`src/rtl/imem_boot_loader.sv`:
```
// Boot loader: receives a length-prefixed big-endian byte stream, writes it word by word
// into instruction memory, and releases the core reset only after a complete load.
module imem_boot_loader #(
    parameter int ROM_WORDS = 1024
) (
    input  logic        clk,
    input  logic        rst_n,
    input  logic        start,
    input  logic [7:0]  in_data,
    input  logic        in_valid,
    output logic        in_ready,
    output logic        mem_we,
    output logic [31:0] mem_waddr,
    output logic [31:0] mem_wdata,
    output logic        cpu_rst_n,
    output logic        busy,
    output logic        done,
    output logic        error
);
    // state   | meaning
    // IDLE    | waiting for start after reset, core held in reset
    // LEN_HI  | expecting word count N[15:8]
    // LEN_LO  | expecting word count N[7:0], then range check
    // DATA    | collecting the four bytes of the current word
    // WRITE   | one-cycle memory write of the assembled word
    // DONE    | program complete, core released
    // ERR     | bad length, sticky until start or reset
    typedef enum logic [2:0] {
        S_IDLE, S_LEN_HI, S_LEN_LO, S_DATA, S_WRITE, S_DONE, S_ERR
    } state_t;

    localparam int IDX_W = $clog2(ROM_WORDS + 1);

    state_t            state, state_nxt;
    logic [IDX_W-1:0]  idx;
    logic [1:0]        byte_cnt;
    logic [31:0]       asm_word;
    logic [15:0]       len;
    logic              accept;
    logic              can_start;
    logic [15:0]       len_full;
    logic              len_bad;
    logic              last_word;

    assign accept    = in_valid & in_ready;
    assign can_start = (state == S_IDLE) || (state == S_DONE) || (state == S_ERR);
    assign len_full  = {len[15:8], in_data};
    assign len_bad   = (len_full == 16'd0) || ({16'd0, len_full} > 32'(ROM_WORDS));
    // Full 16-bit compare so lengths above the index range can never alias.
    assign last_word = (16'(idx) == (len - 16'd1));

    always_ff @(posedge clk or negedge rst_n) begin
        if (!rst_n) state <= S_IDLE;
        else        state <= state_nxt;
    end

    always_comb begin
        state_nxt = state;
        case (state)
            S_IDLE, S_DONE, S_ERR: if (start) state_nxt = S_LEN_HI;
            S_LEN_HI: if (accept) state_nxt = S_LEN_LO;
            S_LEN_LO: if (accept) state_nxt = len_bad ? S_ERR : S_DATA;
            S_DATA:   if (accept && byte_cnt == 2'd3) state_nxt = S_WRITE;
            S_WRITE:  state_nxt = last_word ? S_DONE : S_DATA;
            default:  state_nxt = S_IDLE;
        endcase
    end

    always_comb begin
        in_ready  = 1'b0;
        mem_we    = 1'b0;
        busy      = 1'b0;
        done      = 1'b0;
        error     = 1'b0;
        cpu_rst_n = 1'b0;
        case (state)
            S_LEN_HI, S_LEN_LO, S_DATA: begin
                in_ready = 1'b1;
                busy     = 1'b1;
            end
            S_WRITE: begin
                mem_we = 1'b1;
                busy   = 1'b1;
            end
            S_DONE: begin
                done      = 1'b1;
                cpu_rst_n = 1'b1;
            end
            S_ERR:   error = 1'b1;
            default: ;
        endcase
    end

    // Address and data are latched on the 4th byte so they are valid during WRITE
    // and simply hold afterwards.
    always_ff @(posedge clk or negedge rst_n) begin
        if (!rst_n) begin
            idx       <= '0;
            byte_cnt  <= 2'd0;
            asm_word  <= 32'd0;
            len       <= 16'd0;
            mem_waddr <= 32'd0;
            mem_wdata <= 32'd0;
        end else begin
            case (state)
                S_IDLE, S_DONE, S_ERR: begin
                    if (start) begin
                        idx      <= '0;
                        byte_cnt <= 2'd0;
                        asm_word <= 32'd0;
                    end
                end
                S_LEN_HI: if (accept) len[15:8] <= in_data;
                S_LEN_LO: if (accept) len[7:0]  <= in_data;
                S_DATA: begin
                    if (accept) begin
                        asm_word <= {asm_word[23:0], in_data};
                        byte_cnt <= byte_cnt + 2'd1;
                        if (byte_cnt == 2'd3) begin
                            mem_wdata <= {asm_word[23:0], in_data};
                            mem_waddr <= {{(30 - IDX_W){1'b0}}, idx, 2'b00};
                        end
                    end
                end
                S_WRITE: idx <= idx + 1'b1;
                default: ;
            endcase
        end
    end
endmodule

```
`config.mk`:
```
export PLATFORM = ihp-sg13g2
export DESIGN_NAME = imem_boot_loader
export DESIGN_NICKNAME = d
export VERILOG_FILES = /design/src/rtl/imem_boot_loader.sv
export SDC_FILE = /design/constraint.sdc
export NUM_CORES = 1
export LEC_CHECK = 0
export ABC_AREA = 1
export BUFFER_PORTS_ARGS = -buffer_cell sg13g2_buf_2
export CORE_MARGIN = 22
export CORE_UTILIZATION = 35
export DETAILED_ROUTE_END_ITERATION = 16
export PLACE_DENSITY_LB_ADDON = 0.05
export SLEW_MARGIN = 30
export SYNTH_ARGS = -nofsm -noshare
export SYNTH_HDL_FRONTEND = slang
export SYNTH_SLANG_ARGS = --single-unit
```
`constraint.sdc`:
```
create_clock -name clk -period 3.36 [get_ports clk]
set_input_delay 0.504 -clock clk [delete_from_list [all_inputs] [get_ports clk]]
set_output_delay 0.504 -clock clk [all_outputs]
set_load 0.01 [all_outputs]
```
`ihp-sg13g2_excerpts/config.mk`:
```
# Excerpt of ihp-sg13g2/config.mk
# The design's config.mk overrides what is set with ?=.
export DONT_USE_CELLS += \
sg13g2_lgcp_1 \
sg13g2_sighold \
sg13g2_slgcp_1 \
sg13g2_dfrbp_2
export IO_PLACER_V ?= Metal2
export IO_PLACER_H ?= Metal3
export MIN_ROUTING_LAYER    ?= Metal2
export MAX_ROUTING_LAYER    ?= Metal5
```
`ihp-sg13g2_excerpts/tech.lef`:
```
# Excerpt of ihp-sg13g2/lef/sg13g2_tech.lef
LAYER Metal1
  TYPE ROUTING ;
  DIRECTION HORIZONTAL ;
  PITCH 0.42 ;
  WIDTH 0.16 ;
END Metal1
LAYER Metal2
  TYPE ROUTING ;
  DIRECTION VERTICAL ;
  PITCH 0.48 ;
  WIDTH 0.20 ;
END Metal2
LAYER Metal3
  TYPE ROUTING ;
  DIRECTION HORIZONTAL ;
  PITCH 0.42 ;
  WIDTH 0.20 ;
END Metal3
LAYER Metal4
  TYPE ROUTING ;
  DIRECTION VERTICAL ;
  PITCH 0.48 ;
  WIDTH 0.20 ;
END Metal4
LAYER Metal5
  TYPE ROUTING ;
  DIRECTION HORIZONTAL ;
  PITCH 0.42 ;
  WIDTH 0.20 ;
END Metal5
# Excerpt of ihp-sg13g2/lef/sg13g2_stdcell.lef
SITE CoreSite
  CLASS CORE ;
  SIZE 0.48 BY 3.78 ;
END CoreSite
```
`ihp-sg13g2_excerpts/setRC.tcl`:
```
# Excerpt of ihp-sg13g2/setRC.tcl
# Resistance in kohm and capacitance in pF, per um of wire. Final timing uses extracted values instead.
set_layer_rc -layer Metal2 -resistance 2.53519E-03 -capacitance 1.69121E-04
set_layer_rc -layer Metal3 -resistance 1.54329E-03 -capacitance 1.82832E-04
set_layer_rc -layer Metal4 -resistance 6.31424E-04 -capacitance 1.66454E-04
set_layer_rc -layer Metal5 -resistance 6.84051E-04 -capacitance 8.57431E-05
set_wire_rc -signal -resistance 2.07259E-03 -capacitance 1.73072E-04
set_wire_rc -clock -resistance 2.48603E-03 -capacitance 1.44812E-04
```
`ihp-sg13g2_excerpts/cells.lib`:
```
/* Excerpt of the cell library that the flow read, with its values unchanged. It holds, for a
   selection of cell families, the type with the most instances after synthesis of run 1. It also
   covers part of the worst setup path after synthesis of run 1. Some of that path's arcs have their
   delay table, in full. Other cells, attributes and tables are omitted. */
/* ihp-sg13g2/lib/sg13g2_stdcell_typ_1p20V_25C.lib */
library (sg13g2_stdcell_typ_1p20V_25C) {
  delay_model : table_lookup;
  capacitive_load_unit (1,pf);
  leakage_power_unit : "1pW";
  time_unit : "1ns";
  voltage_unit : "1V";
  nom_temperature : 25;
  nom_voltage : 1.2;
  operating_conditions (sg13g2_stdcell_typ_1p20V_25C) {
    process : 1;
    temperature : 25;
    voltage : 1.2;
  }
  lu_table_template (TIMING_DELAY_7x7ds1) {
    variable_1 : input_net_transition;
    variable_2 : total_output_net_capacitance;
  }
  cell (sg13g2_a21oi_1) {
    area : 9.072;
    cell_leakage_power : 114.477;
    pin (Y) {
      direction : "output";
      function : "!((A1*A2)+B1)";
      max_capacitance : 0.3;
      timing () {
        related_pin : "A1";
        timing_sense : negative_unate;
        timing_type : combinational;
        cell_rise (TIMING_DELAY_7x7ds1) {
          index_1 ("0.0186, 0.0966, 0.174, 0.3294, 0.6408, 1.263, 2.5074");
          index_2 ("0.001, 0.0234, 0.039, 0.0648, 0.108, 0.18, 0.3");
          values ( \
            "0.0469102, 0.178703, 0.268736, 0.417645, 0.666346, 1.08112, 1.77306", \
            "0.0726478, 0.211162, 0.301619, 0.450773, 0.700058, 1.11469, 1.80719", \
            "0.0867366, 0.238452, 0.33006, 0.479457, 0.728737, 1.14493, 1.8359", \
            "0.104241, 0.286579, 0.384197, 0.536899, 0.787412, 1.20277, 1.8944", \
            "0.123357, 0.362764, 0.476565, 0.644055, 0.90416, 1.32262, 2.015", \
            "0.142695, 0.469674, 0.613915, 0.814119, 1.10644, 1.5496, 2.25152", \
            "0.167298, 0.610371, 0.806202, 1.06678, 1.42268, 1.93598, 2.69387" \
          );
        }
      }
    }
    pin (A1) {
      direction : "input";
      capacitance : 0.00301392;
      rise_capacitance : 0.00298592;
      fall_capacitance : 0.00304192;
    }
    pin (A2) {
      direction : "input";
      capacitance : 0.00304949;
      rise_capacitance : 0.00309582;
      fall_capacitance : 0.00300316;
    }
    pin (B1) {
      direction : "input";
      capacitance : 0.00287829;
      rise_capacitance : 0.0029488;
      fall_capacitance : 0.00280779;
    }
  }
  cell (sg13g2_dfrbpq_1) {
    area : 48.9888;
    cell_leakage_power : 510.516;
    pin (Q) {
      direction : "output";
      function : "IQ";
      max_capacitance : 0.3;
    }
    pin (CLK) {
      direction : "input";
      capacitance : 0.00276968;
      rise_capacitance : 0.00296935;
      fall_capacitance : 0.00253673;
    }
    pin (D) {
      direction : "input";
      capacitance : 0.00141962;
      rise_capacitance : 0.00140953;
      fall_capacitance : 0.00142972;
    }
    pin (RESET_B) {
      direction : "input";
      capacitance : 0.00508666;
      rise_capacitance : 0.00509659;
      fall_capacitance : 0.00507838;
    }
    ff (IQ,IQN) {
      clear : "RESET_B'";
      clocked_on : "CLK";
      next_state : "D";
    }
  }
  cell (sg13g2_inv_1) {
    area : 5.4432;
    cell_leakage_power : 63.0032;
    pin (Y) {
      direction : "output";
      function : "!(A)";
      max_capacitance : 0.3;
    }
    pin (A) {
      direction : "input";
      capacitance : 0.00286745;
      rise_capacitance : 0.0029192;
      fall_capacitance : 0.00281571;
    }
  }
  cell (sg13g2_nand2_1) {
    area : 7.2576;
    cell_leakage_power : 81.2456;
    pin (Y) {
      direction : "output";
      function : "!(A*B)";
      max_capacitance : 0.3;
    }
    pin (A) {
      direction : "input";
      capacitance : 0.00288593;
      rise_capacitance : 0.00292764;
      fall_capacitance : 0.00284422;
    }
    pin (B) {
      direction : "input";
      capacitance : 0.00297812;
      rise_capacitance : 0.00309603;
      fall_capacitance : 0.0028602;
    }
  }
  cell (sg13g2_nor2_1) {
    area : 7.2576;
    cell_leakage_power : 82.9235;
    pin (Y) {
      direction : "output";
      function : "!(A+B)";
      max_capacitance : 0.3;
    }
    pin (A) {
      direction : "input";
      capacitance : 0.00304068;
      rise_capacitance : 0.00301218;
      fall_capacitance : 0.00306918;
    }
    pin (B) {
      direction : "input";
      capacitance : 0.00291906;
      rise_capacitance : 0.00299277;
      fall_capacitance : 0.00284534;
    }
  }
  cell (sg13g2_nor3_2) {
    area : 16.3296;
    pin (Y) {
      direction : "output";
      function : "!(A+B+C)";
      max_capacitance : 0.6;
      timing () {
        related_pin : "C";
        timing_sense : negative_unate;
        timing_type : combinational;
        cell_rise (TIMING_DELAY_7x7ds1) {
          index_1 ("0.0186, 0.0966, 0.174, 0.3294, 0.6408, 1.263, 2.5074");
          index_2 ("0.001, 0.0468, 0.078, 0.1296, 0.216, 0.36, 0.6");
          values ( \
            "0.0462979, 0.253526, 0.390759, 0.617562, 0.997037, 1.62928, 2.68308", \
            "0.0695274, 0.282839, 0.420789, 0.648393, 1.02916, 1.66096, 2.71514", \
            "0.0837911, 0.313448, 0.451341, 0.678827, 1.05892, 1.69223, 2.74592", \
            "0.103388, 0.372808, 0.514885, 0.74282, 1.1224, 1.75539, 2.80949", \
            "0.131708, 0.469908, 0.631673, 0.872589, 1.25616, 1.88833, 2.94145", \
            "0.171893, 0.606864, 0.806901, 1.08925, 1.50625, 2.1514, 3.20189", \
            "0.229713, 0.794729, 1.05377, 1.40776, 1.91268, 2.63493, 3.73142" \
          );
        }
      }
    }
    pin (A) {
      direction : "input";
      capacitance : 0.00575969;
      rise_capacitance : 0.00569391;
      fall_capacitance : 0.00582547;
    }
    pin (B) {
      direction : "input";
      capacitance : 0.0057518;
      rise_capacitance : 0.00575015;
      fall_capacitance : 0.00575344;
    }
    pin (C) {
      direction : "input";
      capacitance : 0.00557185;
      rise_capacitance : 0.00574315;
      fall_capacitance : 0.00540054;
    }
  }
}
```
Cells and area after synthesis of run 1, for the excerpt's cell types
{"cell": "dfrbpq_1", "n": 99, "total_area_um2": 4849.9}
{"cell": "nand2_1", "n": 81, "total_area_um2": 587.9}
{"cell": "nor2_1", "n": 62, "total_area_um2": 450.0}
{"cell": "inv_1", "n": 59, "total_area_um2": 321.1}
{"cell": "a21oi_1", "n": 52, "total_area_um2": 471.7}
{"cell": "nor3_2", "n": 2, "total_area_um2": 32.7}
{"cell": "other types (17)", "n": 143, "total_area_um2": 1409.7}
{"cell": "total", "n": 498, "total_area_um2": 8123.0}

Worst setup path after synthesis of run 1, arc by arc
Ideal clock, no wire load.
{"block": "synth_path_start", "path_type": "register to register", "launch_clk_at_ns": 0.0000}
{"cell": "dfrbpq_1", "arc": "CLK->Q", "edges": "rise->fall", "in_slew_ns": 0.0000, "fanout": 4, "output_load_pF": 0.0144, "arc_delay_ns": 0.1781}
{"cell": "nor2_2", "arc": "A->Y", "edges": "fall->rise", "in_slew_ns": 0.0529, "fanout": 4, "output_load_pF": 0.0139, "arc_delay_ns": 0.0898}
{"cell": "nand4_1", "arc": "A->Y", "edges": "rise->fall", "in_slew_ns": 0.0790, "fanout": 3, "output_load_pF": 0.0111, "arc_delay_ns": 0.1606}
{"cell": "nor3_2", "arc": "C->Y", "edges": "fall->rise", "in_slew_ns": 0.1612, "fanout": 5, "output_load_pF": 0.0168, "arc_delay_ns": 0.1596}
{"cell": "nand3_1", "arc": "A->Y", "edges": "rise->fall", "in_slew_ns": 0.1562, "fanout": 3, "output_load_pF": 0.0108, "arc_delay_ns": 0.1532}
{"cell": "xnor2_1", "arc": "B->Y", "edges": "fall->rise", "in_slew_ns": 0.1306, "fanout": 1, "output_load_pF": 0.0051, "arc_delay_ns": 0.1104}
{"cell": "xnor2_1", "arc": "B->Y", "edges": "rise->rise", "in_slew_ns": 0.0894, "fanout": 2, "output_load_pF": 0.0062, "arc_delay_ns": 0.1132}
{"cell": "nand4_1", "arc": "B->Y", "edges": "rise->fall", "in_slew_ns": 0.0909, "fanout": 1, "output_load_pF": 0.0030, "arc_delay_ns": 0.1120}
{"cell": "a21oi_1", "arc": "A1->Y", "edges": "fall->rise", "in_slew_ns": 0.0924, "fanout": 1, "output_load_pF": 0.0014, "arc_delay_ns": 0.0738}
{"block": "synth_path_end", "arrival_time_ns": 1.1507, "t_required_ns": 3.2370, "path_slack_ns": 2.0863}

==> results of run 1 <==
## flip-flops by register name, indices dropped and copies added, names as in the netlist
register / count
state: 3
mem_waddr: 11
len: 16
mem_wdata: 32
byte_cnt: 2
asm_word: 24
idx: 11
## final timing paths
check | startpoint | endpoint | slack [ns]
min reg2reg | asm_word[17] | asm_word[17] | 0.29
max in group asynchronous | rst_n | asm_word[23] | 2.10
min | asm_word[17] | asm_word[17] | 0.29
max | state[1] | mem_wdata[12] | 1.53
min in group asynchronous | rst_n | mem_wdata[0] | 0.45
max reg2reg | state[1] | mem_wdata[12] | 1.53
## area by class of cell
class,count,area [um^2]
inverter,61,335.7
clock inverter,13,70.76
sequential,99,4850
clock buffer,17,749.3
fill,1450,13360
timing repair buffer,98,821.9
multi-input combinational,301,2665
tie,21,152.4
## where the power goes
group / internal [mW] / switching [mW] / total, mW
combinational: 0.358 / 0.540 / 0.898
sequential: 2.13 / 0.152 / 2.29
clock: 0.725 / 0.361 / 1.09
total: 3.22 / 1.05 / 4.27
## per-stage QoR
stage / setup slack [ns] / power [mW]
6_report: 1.535 / 4.270
3_3_place_gp: 1.491 / 3.220
3_5_place_dp: 1.438 / 3.226
2_1_floorplan: 2.086 / 2.835
4_1_cts: 1.508 / 4.328
5_1_grt: 1.284 / 4.520
## layout by cell type (no fill, tap or decap), drive strengths merged
cell    netlist  final
mux2         10     10
and2          1      1
xnor2        11     11
nand3         9      9
nor3          8      8
a21oi        53     53
a22oi         2      2
dfrbpq       99     99
nand2b        3      3
inv          61     74
buf          36    115
nand2        81     81
nor2         66     66
nand4         5      5
nor4          2      2
o21ai        49     49
tielo         1     21
nor2b         1      1
## cell families (layout without fill, tap and decap cells)
kind of cell | count (synthesis) | in the layout
compound gates | 104 | 104
xor+xnor | 11 | 11
mux | 10 | 10
buf+inv | 97 | 189
simple gates | 176 | 176
flops | 99 | 99
other cells | 1 | 21
## worst max-delay path, stage by stage (launching register included)
cell and delay [ns]:
dfrbpq_1 0.24, inv_1 0.07, a21oi_1 0.18, nand4_1 0.16, nor2_1 0.23, buf_2 0.20, buf_1 0.17, buf_1 0.15
buf_1 0.17, nor2_1 0.06, a21oi_1 0.07
## metal layers
metal | track usage [%] | routed length, um | vias to the layer above
Metal1 | - | - | 1864
Metal2 | 12.79 | 7717 | 1552
Metal3 | 10.52 | 8053 | 13
Metal4 | 0 | 34 | 0
Metal5 | 0 | 0 | -
==> summary.md, run 1 <==
| Metric | Value |
|---|---|
| Crit path kind | reg -> reg |
| Post-DR wirelength/cell | 25.91 um |
| Clk Latency, worst-skew pair | approximately 0.3 ns |
| Die height | slightly below 200 um |
| Yosys reg bits | 99 |
| Peak VDD IR | 4531 uV |
| Clk_skew | 0.003910 ns |
| Well Taps | 0 |
| Reg clk slew, reported paths | 0.03 ns |
| CTS resizes | 0 |
| DP HPWL | 12420 um |
| Deepest clock path buffer count | 2 |
| Type of origin of the critical path | flip-flop |
| Reg2reg path depth | 10 |
| Mux contribution to synthesized area | roughly 2.2% |
| H-Tree Level Count | 4 |
| Placed instance count | between 500 and 600 |
| Fmax | 547.9 MHz |
| Xor/xnor cell area share of the yosys netlist | 1.966% |
| Hold Path Cell Cnt | 2 |
| Status | complete, but fails checks |
| DRT iter0 DRCs | 144 |
| CP arrival | 2.00 ns |
| Routed Antenna Nets | 0 |
| Synth warn | 1 |
| Clock root buffer | buf_8 |
| Vias | roughly 3400 |
| Synth top area share | 59.71% |
| Mean Syn Cell Area | 16.31 um^2 |
| Synth Instances | 498 |
| Placer congestion estimate | 0.5403 |
| Port bufs | 60 |
| Final setup vio count | 0 |
| Non-filler cells, final | just over 600 |
| Ant. Diodes | 0 |
| # hold bufs at CTS | 0 |
| Largest family of logic cells by synthesized area | simple AND/OR/NAND/NOR gates |
| Post-synthesis compound-gate area fraction | 11.73% |
| Mapped Area | 8123 um^2 |
| Setup TNS | 0 ns |
| Top post-synthesis cells by area | dfrbpq_1, nand2_1, a21oi_1 |
| Die area | about 39000 um^2 |
| CTS sink count | 99 |
| Worst setup EP type | flip-flop |
| Worst slew pin tran | 0.2416 ns |
| Sequential-to-total area share from yosys stat | roughly three fifths |
| Pleak | approximately 880 nW |
| Hold Slack | 0.2890 ns |
| Total setup buffers inserted after CTS | 0 |
| CTS buffer count | 17 |
| Hold Vio Cnt, Final | 0 |
| Routed wire length | 15810 um |
| Starting Density | roughly a third |
| CTS tree | done |
| Failing checks | max-fanout violations |
| Design area | 9645 um^2 |
| 1st-pass router iterations | 4 |
| Vias in the first global route | 3787 |
| Share of cells above drive strength 1 | 14.26% |
| Global-route wire length before repair | ~25000 um |
| Simple-gate share of the synthesized area | 16.89% |
| Area leader, netlist | dfrbpq_1 |
| Max-fanout violation count | 1 |
| Final worst path period share | 54.32% |
| DRC viols | 0 |
| Instance area at placement | 8825 um^2 |
| Tmin final | 1.825 ns |
| Cell variety after synth | 23 |
| Most frequent cell after synthesis | dfrbpq_1 |
| Vias per std cell | ~5.6 |
| Total gr overflow | 0 |
| Layout Nets | 611 |
| Final Max Tran Viols | 0 |
| Utilization after layout | 41.92% |
| Most used DFF post-synth | dfrbpq_1 |
| Power per Cell Area | 442.7 nW/um^2 |
| CP max FO | 8 |
| FP Rows | 40 |
| Hold WC Path Type | reg -> reg |
| Die X | 196.3 um |
| Worst EP required | 3.53 ns |
| Area growth, synth to finish | 18.74% |
| Synth cell count leaders | dfrbpq_1, nand2_1, nor2_1 |
| Antenna violations before repair | 0 |
| Relative slew slack | 90.36% |
| Core area | 23010 um^2 |
| GRT Util Overall | 5.777% |
| # IOs | approximately 80 |
| RSZ-0062 raised after global routing | false |
| Maximum Capacitance Violations | 0 |
| Largest net degree at the start of global routing | 17 |
Power figures use the tool's default switching activity.
==> run 2: changes to the inputs <==
==> constraint.sdc (replaced) <==
create_clock -name clk -period 1.7 [get_ports clk]
set_input_delay 0.255 -clock clk [delete_from_list [all_inputs] [get_ports clk]]
set_output_delay 0.255 -clock clk [all_outputs]
set_load 0.01 [all_outputs]
==> summary.md, run 2 (same netlist as run 1, synthesis figures left out) <==
| Metric | Value |
|---|---|
| Final worst path period share | approximately 85% |
| Combinational power share | 21.5% |
| Layout Nets | 621 |
| Global-route wire length before repair | 24650 um |
| Metal4 wire len | 42 um |
| Multi-input gate area | 2674 um^2 |
| Area growth, synth to finish | 19.81% |
| Hold_sp | in_data[3] |
| Peak VDD IR | 14290 uV |
| DRC viols | 0 |
| Clk_skew | just under 0.003 ns |
| FF/Latch Area | 4850 um^2 |
| DR WL Metal3 | 8222 um |
| # hold bufs at CTS | 0 |
| 1st-pass router iterations | 4 |
| Ant. Diodes | 0 |
| Vias | 3494 |
| Metal2 WL | 7610 um |
| Clock power share | 25.3% |
| Die height | just under 200 um |
| Seq pwr share | 53.3% |
| Tmin final | roughly 1.4 ns |
| CTS buffer count | 17 |
| Most common cell after layout, fill and taps aside | dfrbpq_1 |
| Pleak | 874.0 nW |
| Most frequent cells in the layout | dfrbpq_1, nand2_1, inv_1 |
| CP max FO | 5 |
| # IOs | 82 |
| CTS tree | done |
| Clk Latency, worst-skew pair | 0.30 ns |
| DP HPWL | between 10000 and 15000 um |
| GRT Util Overall | 5.719% |
| DRT iter0 DRCs | around 120 |
| Top flop regs | mem_wdata x32, asm_word x24, len x16 |
| Port bufs | 60 |
| Die X | 196.3 um |
| Power per Cell Area | 869.6 nW/um^2 |
| H-Tree Level Count | 4 |
| Routed Antenna Nets | 0 |
| Worst r2r src | len[0] |
| Worst slew pin tran | between 0.2 and 0.3 ns |
| Max-fanout violation count | 1 |
| Relative slew slack | 89.97% |
| CP arrival | between 1.5 and 2 ns |
| Well Taps | 0 |
| Reg clk slew, reported paths | 0.03 ns |
| Crit path kind | reg -> reg |
| Total power | between 8 and 9 mW |
| Crit. Startpoint | len[0] |
| Sw power | 2.090 mW |
| Hold Vio Cnt, Final | 0 |
| Setup TNS | 0 ns |
| Post-DR wirelength/cell | between 20 and 30 um |
| Maximum Capacitance Violations | 0 |
| Hold WC Path Type | in -> reg |
| Total gr overflow | 0 |
| Cell Int Power | ~6.4 mW |
| Final Max Tran Viols | 0 |
| Vias in the first global route | approximately 3800 |
| Number of flip-flops in the largest register | 32 |
| Failing checks | max-fanout violations |
| Worst setup EP type | flip-flop |
| Status | complete, but fails checks |
| Largest register by flop count | mem_wdata |
| Vias per std cell | 5.635 |
| Reg2Reg Setup Slack | 0.26 ns |
| CTS sink count | 99 |
| Starting Density | 35.31% |
| FP Rows | 40 |
| Die area | 38550 um^2 |
| Largest net degree at the start of global routing | 17 |
| Core area | between 20000 and 25000 um^2 |
| Share of cells above drive strength 1 | 14.84% |
| Final setup vio count | 0 |
| Fill count | 1449 |
| Hold Slack | 0.2236 ns |
| Type of origin of the critical path | flip-flop |
| Clock root buffer | buf_8 |
| Deepest clock path buffer count | 2 |
| Switching portion of total power | approximately a quarter |
| Fmax | 692.4 MHz |
| Placer congestion estimate | 0.5380 |
| RSZ-0062 raised after global routing | false |
| Antenna violations before repair | 0 |
| Routed wire length | 15870 um |
| Worst EP required | 1.88 ns |
## run 2: timing repair
action	4_1_cts	5_1_grt
setup buffers	0	1
gates resized for setup	0	2
endpoints found under the setup margin	0	4
## run 2: stage by stage
step	instances	util (%)	setup slack [ns]	cell area (um^2)
after detailed placement	589	38.67	0.1278	8896
after floorplan	518	-	0.4263	8268
after global routing	620	42.30	0.06630	9732
final	620	42.30	0.2557	9732
after global placement	589	38.67	0.1164	8896
after CTS	619	42.23	0.09990	9716
## run 2: worst paths after layout
path	end	depth (start not counted)
worst max register to register	state[1]	9
worst min-delay path	mem_wdata[3]	3
worst max-delay path	state[1]	9
min in group asynchronous	asm_word[7]	2
worst min register to register	asm_word[23]	2
max in group asynchronous	mem_wdata[24]	3
## run 2: final cells by class
type	instances	share of cell area [%]
Sequential cell	99	49.83
Multi-Input combinational cell	301	27.48
Timing Repair Buffer	108	9.247
Clock buffer	17	7.699
Inverter	61	3.449
Tie cell	21	1.566
Clock inverter	13	0.7271
## run 2: routing by layer
metal | vias to the layer above | GRT usage (%) | part of all wire [%]
Metal5 | - | 0 | 0
Metal4 | 0 | 0 | 0.26
Metal3 | 13 | 10.65 | 52
Metal2 | 1600 | 12.35 | 48
Metal1 | 1881 | - | -
## run 2: power by group through the flow
stage | logic [mW] | registers, mW | clock network (mW)
floorplan | 1.05 | 4.55 | 0
global placement | 1.85 | 4.53 | 0
detailed placement | 1.85 | 4.55 | 0
CTS | 1.86 | 4.52 | 2.19
global route | 2.10 | 4.57 | 2.27
finish | 1.82 | 4.51 | 2.14
## run 2: worst max-delay path, stage by stage, from the launching register on
cell      delay, ns
dfrbpq_1       0.21
nor2_2         0.10
nand4_1        0.18
nor3_2         0.20
nand3_1        0.18
xnor2_1        0.12
xnor2_1        0.12
nand3_1        0.11
nand2_1        0.06
a21oi_2        0.06
==> run 3: changes to the inputs <==
==> constraint.sdc (replaced) <==
create_clock -name clk -period 1.3 [get_ports clk]
set_input_delay 0.195 -clock clk [delete_from_list [all_inputs] [get_ports clk]]
set_output_delay 0.195 -clock clk [all_outputs]
set_load 0.01 [all_outputs]
==> summary.md, run 3 (same netlist as run 1, synthesis figures left out) <==
| Metric | Value |
|---|---|
| Largest register by flop count | mem_wdata |
| Hold Path Cell Cnt | 3 |
| Hold Slack | 0.1647 ns |
| Seq pwr share | slightly above 50% |
| Min-Delay Endpoint | mem_wdata[5] |
| Clk_skew | 0.004405 ns |
| Area growth, synth to finish | 28.55% |
| Final setup vio count | 2 |
| Relative slew slack | 90.42% |
| Worst slew pin tran | 0.2401 ns |
| Hold Vio Cnt, Final | 0 |
| WP buf/inv | 12 |
| Max-fanout violation count | 1 |
| Largest net degree at the start of global routing | 17 |
| Vias in the first global route | 3910 |
| Final worst path period share | 105.9% |
| DRC viols | 0 |
| CP arrival | between 1.5 and 2 ns |
| Die height | 196.3 um |
| GRT Util Overall | 5.803% |
| Hold WC Path Type | in -> reg |
| Reg2Reg Setup Slack | -0.08 ns |
| Sw power | 2.823 mW |
| Combinational power share | 24.0% |
| Global-route wire length before repair | around 25000 um |
| Vias per std cell | 5.426 |
| Reg2reg end | idx[2] |
| CTS sink count | 99 |
| DRT iter0 DRCs | 132 |
| Crit-path cells | nand2_2 -> buf_1 -> buf_1 -> buf_1 -> buf_1 -> buf_1 -> buf_1 -> buf_1 -> buf_1 -> buf_1 -> buf_1 -> buf_1 -> buf_1 -> nand2_1 -> nand3_1 -> o21ai_1 |
| Layout Nets | 670 |
| CTS tree | done |
| Type of origin of the critical path | flip-flop |
| Routed Antenna Nets | 0 |
| Top flop regs | mem_wdata x32, asm_word x24, len x16 |
| Hold_sp | in_data[5] |
| Largest delay share family, worst path | buffers and inverters |
| CTS buffer count | 17 |
| Antenna violations before repair | 0 |
| Core area | 23010 um^2 |
| Placer congestion estimate | 0.5305 |
| FP Rows | 40 |
| Design area | 10440 um^2 |
| Final Max Tran Viols | 0 |
| Status | complete, but fails checks |
| Vias | 3630 |
| Tmin final | 1.377 ns |
| Number of flip-flops in the largest register | 32 |
| RSZ-0062 raised after global routing | true |
| Worst setup EP type | flip-flop |
| Ant. Diodes | 0 |
| Reg clk slew, reported paths | 0.03 ns |
| Power per Cell Area | 1091 nW/um^2 |
| Fmax | around 730 MHz |
| Worst r2r src | idx[0] |
| Pleak | 841.5 nW |
| CP max FO | 3 |
| Cell Int Power | 8.569 mW |
| Failing checks | max-fanout violations, negative setup slack |
| 1st-pass router iterations | 4 |
| Instance area at placement | between 9000 and 10000 um^2 |
| Clk Latency, worst-skew pair | 0.30 ns |
| Port bufs | 60 |
| Peak VDD IR | 21790 uV |
| Switching portion of total power | about a quarter |
| Well Taps | 0 |
| Most used cell, CP | buf_1 |
| Starting Density | 35.31% |
| Reg2reg path depth | 16 |
| Total power | about 11 mW |
| Peak per-stage delay on the critical path | 0.19 ns |
| # IOs | 82 |
| Most frequent cells in the layout | dfrbpq_1, buf_2, nand2_1 |
| Deepest clock path buffer count | 2 |
| Clock power share | 24.7% |
| Clock root buffer | buf_8 |
| Crit path kind | reg -> reg |
| Maximum Capacitance Violations | 0 |
| H-Tree Level Count | 4 |
| Worst EP required | 1.47 ns |
| Post-DR wirelength/cell | ~24 um |
| Slowest cell on the critical path | dfrbpq_1 |
| Most common cell after layout, fill and taps aside | dfrbpq_1 |
| Die area | 38550 um^2 |
| Share of cells above drive strength 1 | between 20% and 30% |
| Routed wire length | ~16000 um |
| Final worst setup slack | -0.07706 ns |
| DP HPWL | 12480 um |
| Die X | roughly 200 um |
| Total gr overflow | 0 |
## run 3: cell count changes in the layout (fill, tap and decap cells not counted), moves of 2 or more
cell | previous run | this run
buf_1 | 44 | 66
buf_2 | 64 | 77
buf_8 | 1 | 12
nand2_1 | 81 | 74
nand2_2 | 0 | 7
inv_1 | 72 | 67
nor2_1 | 61 | 56
nor2_2 | 5 | 10
inv_2 | 2 | 6
buf_16 | 16 | 18
dfrbpq_1 | 99 | 97
dfrbpq_2 | 0 | 2
## run 3: through the flow
step / cells / setup WS (ns) / utilization, % / TNS [ns]
6_report: 669 / -0.07706 / 45.39 / -0.07988
3_3_place_gp: 619 / 0.005509 / 40.77 / 0
3_5_place_dp: 619 / -0.05566 / 40.77 / -0.1071
4_1_cts: 653 / -0.006404 / 44.57 / -0.006404
2_1_floorplan: 518 / 0.02631 / - / 0
5_1_grt: 669 / -0.1707 / 45.39 / -0.4520
## run 3: area by class of cell
class	instances	area, um^2
multi-input combinational	301	2725
clock inverter	13	70.76
clock buffer	17	749.3
inverter	61	348.4
timing repair buffer	157	1542
fill	1422	12560
tie	21	152.4
sequential	99	4854
## run 3: power groups by stage
stage	logic (mW)	registers, mW	clock network (mW)
2_1_floorplan	1.38	5.95	0
3_3_place_gp	2.64	5.86	0
3_5_place_dp	2.64	5.87	0
4_1_cts	2.69	5.84	2.88
5_1_grt	3.14	5.93	2.99
6_report	2.74	5.84	2.82
## run 3: worst max-delay path by stage
stage / start / endpoint / cells after the start
after floorplan: len[0] / state[2] / 8
after global placement: idx[0] / idx[10] / 14
after detailed placement: idx[0] / idx[10] / 14
after CTS: len[1] / state[1] / 11
after global routing: len[1] / state[2] / 12
final: idx[0] / idx[2] / 16
## run 3: what timing repair did
action / CTS / global route
pin swaps: 5 / 14
setup buffers: 4 / 17
hold buffers: 0 / 0
resized for setup: 7 / 21
endpoints found under the setup margin: 5 / 50
gates cloned: 0 / 0
## run 3: worst reg2reg max path: cells and delay by family, from the launching register on
family          cells  stage delay, ns
compound gates      1            0.05
simple gates        3            0.18
flops               1            0.19
buf+inv            12            0.81
## run 3: layer usage
| metal | GRT usage (%) | wire length, um | up-vias |
|---|---|---|---|
| Metal5 | 0 | 0 | - |
| Metal4 | 0 | 110 | 0 |
| Metal3 | 10.63 | 8220 | 16 |
| Metal1 | - | - | 1980 |
| Metal2 | 12.76 | 7865 | 1634 |
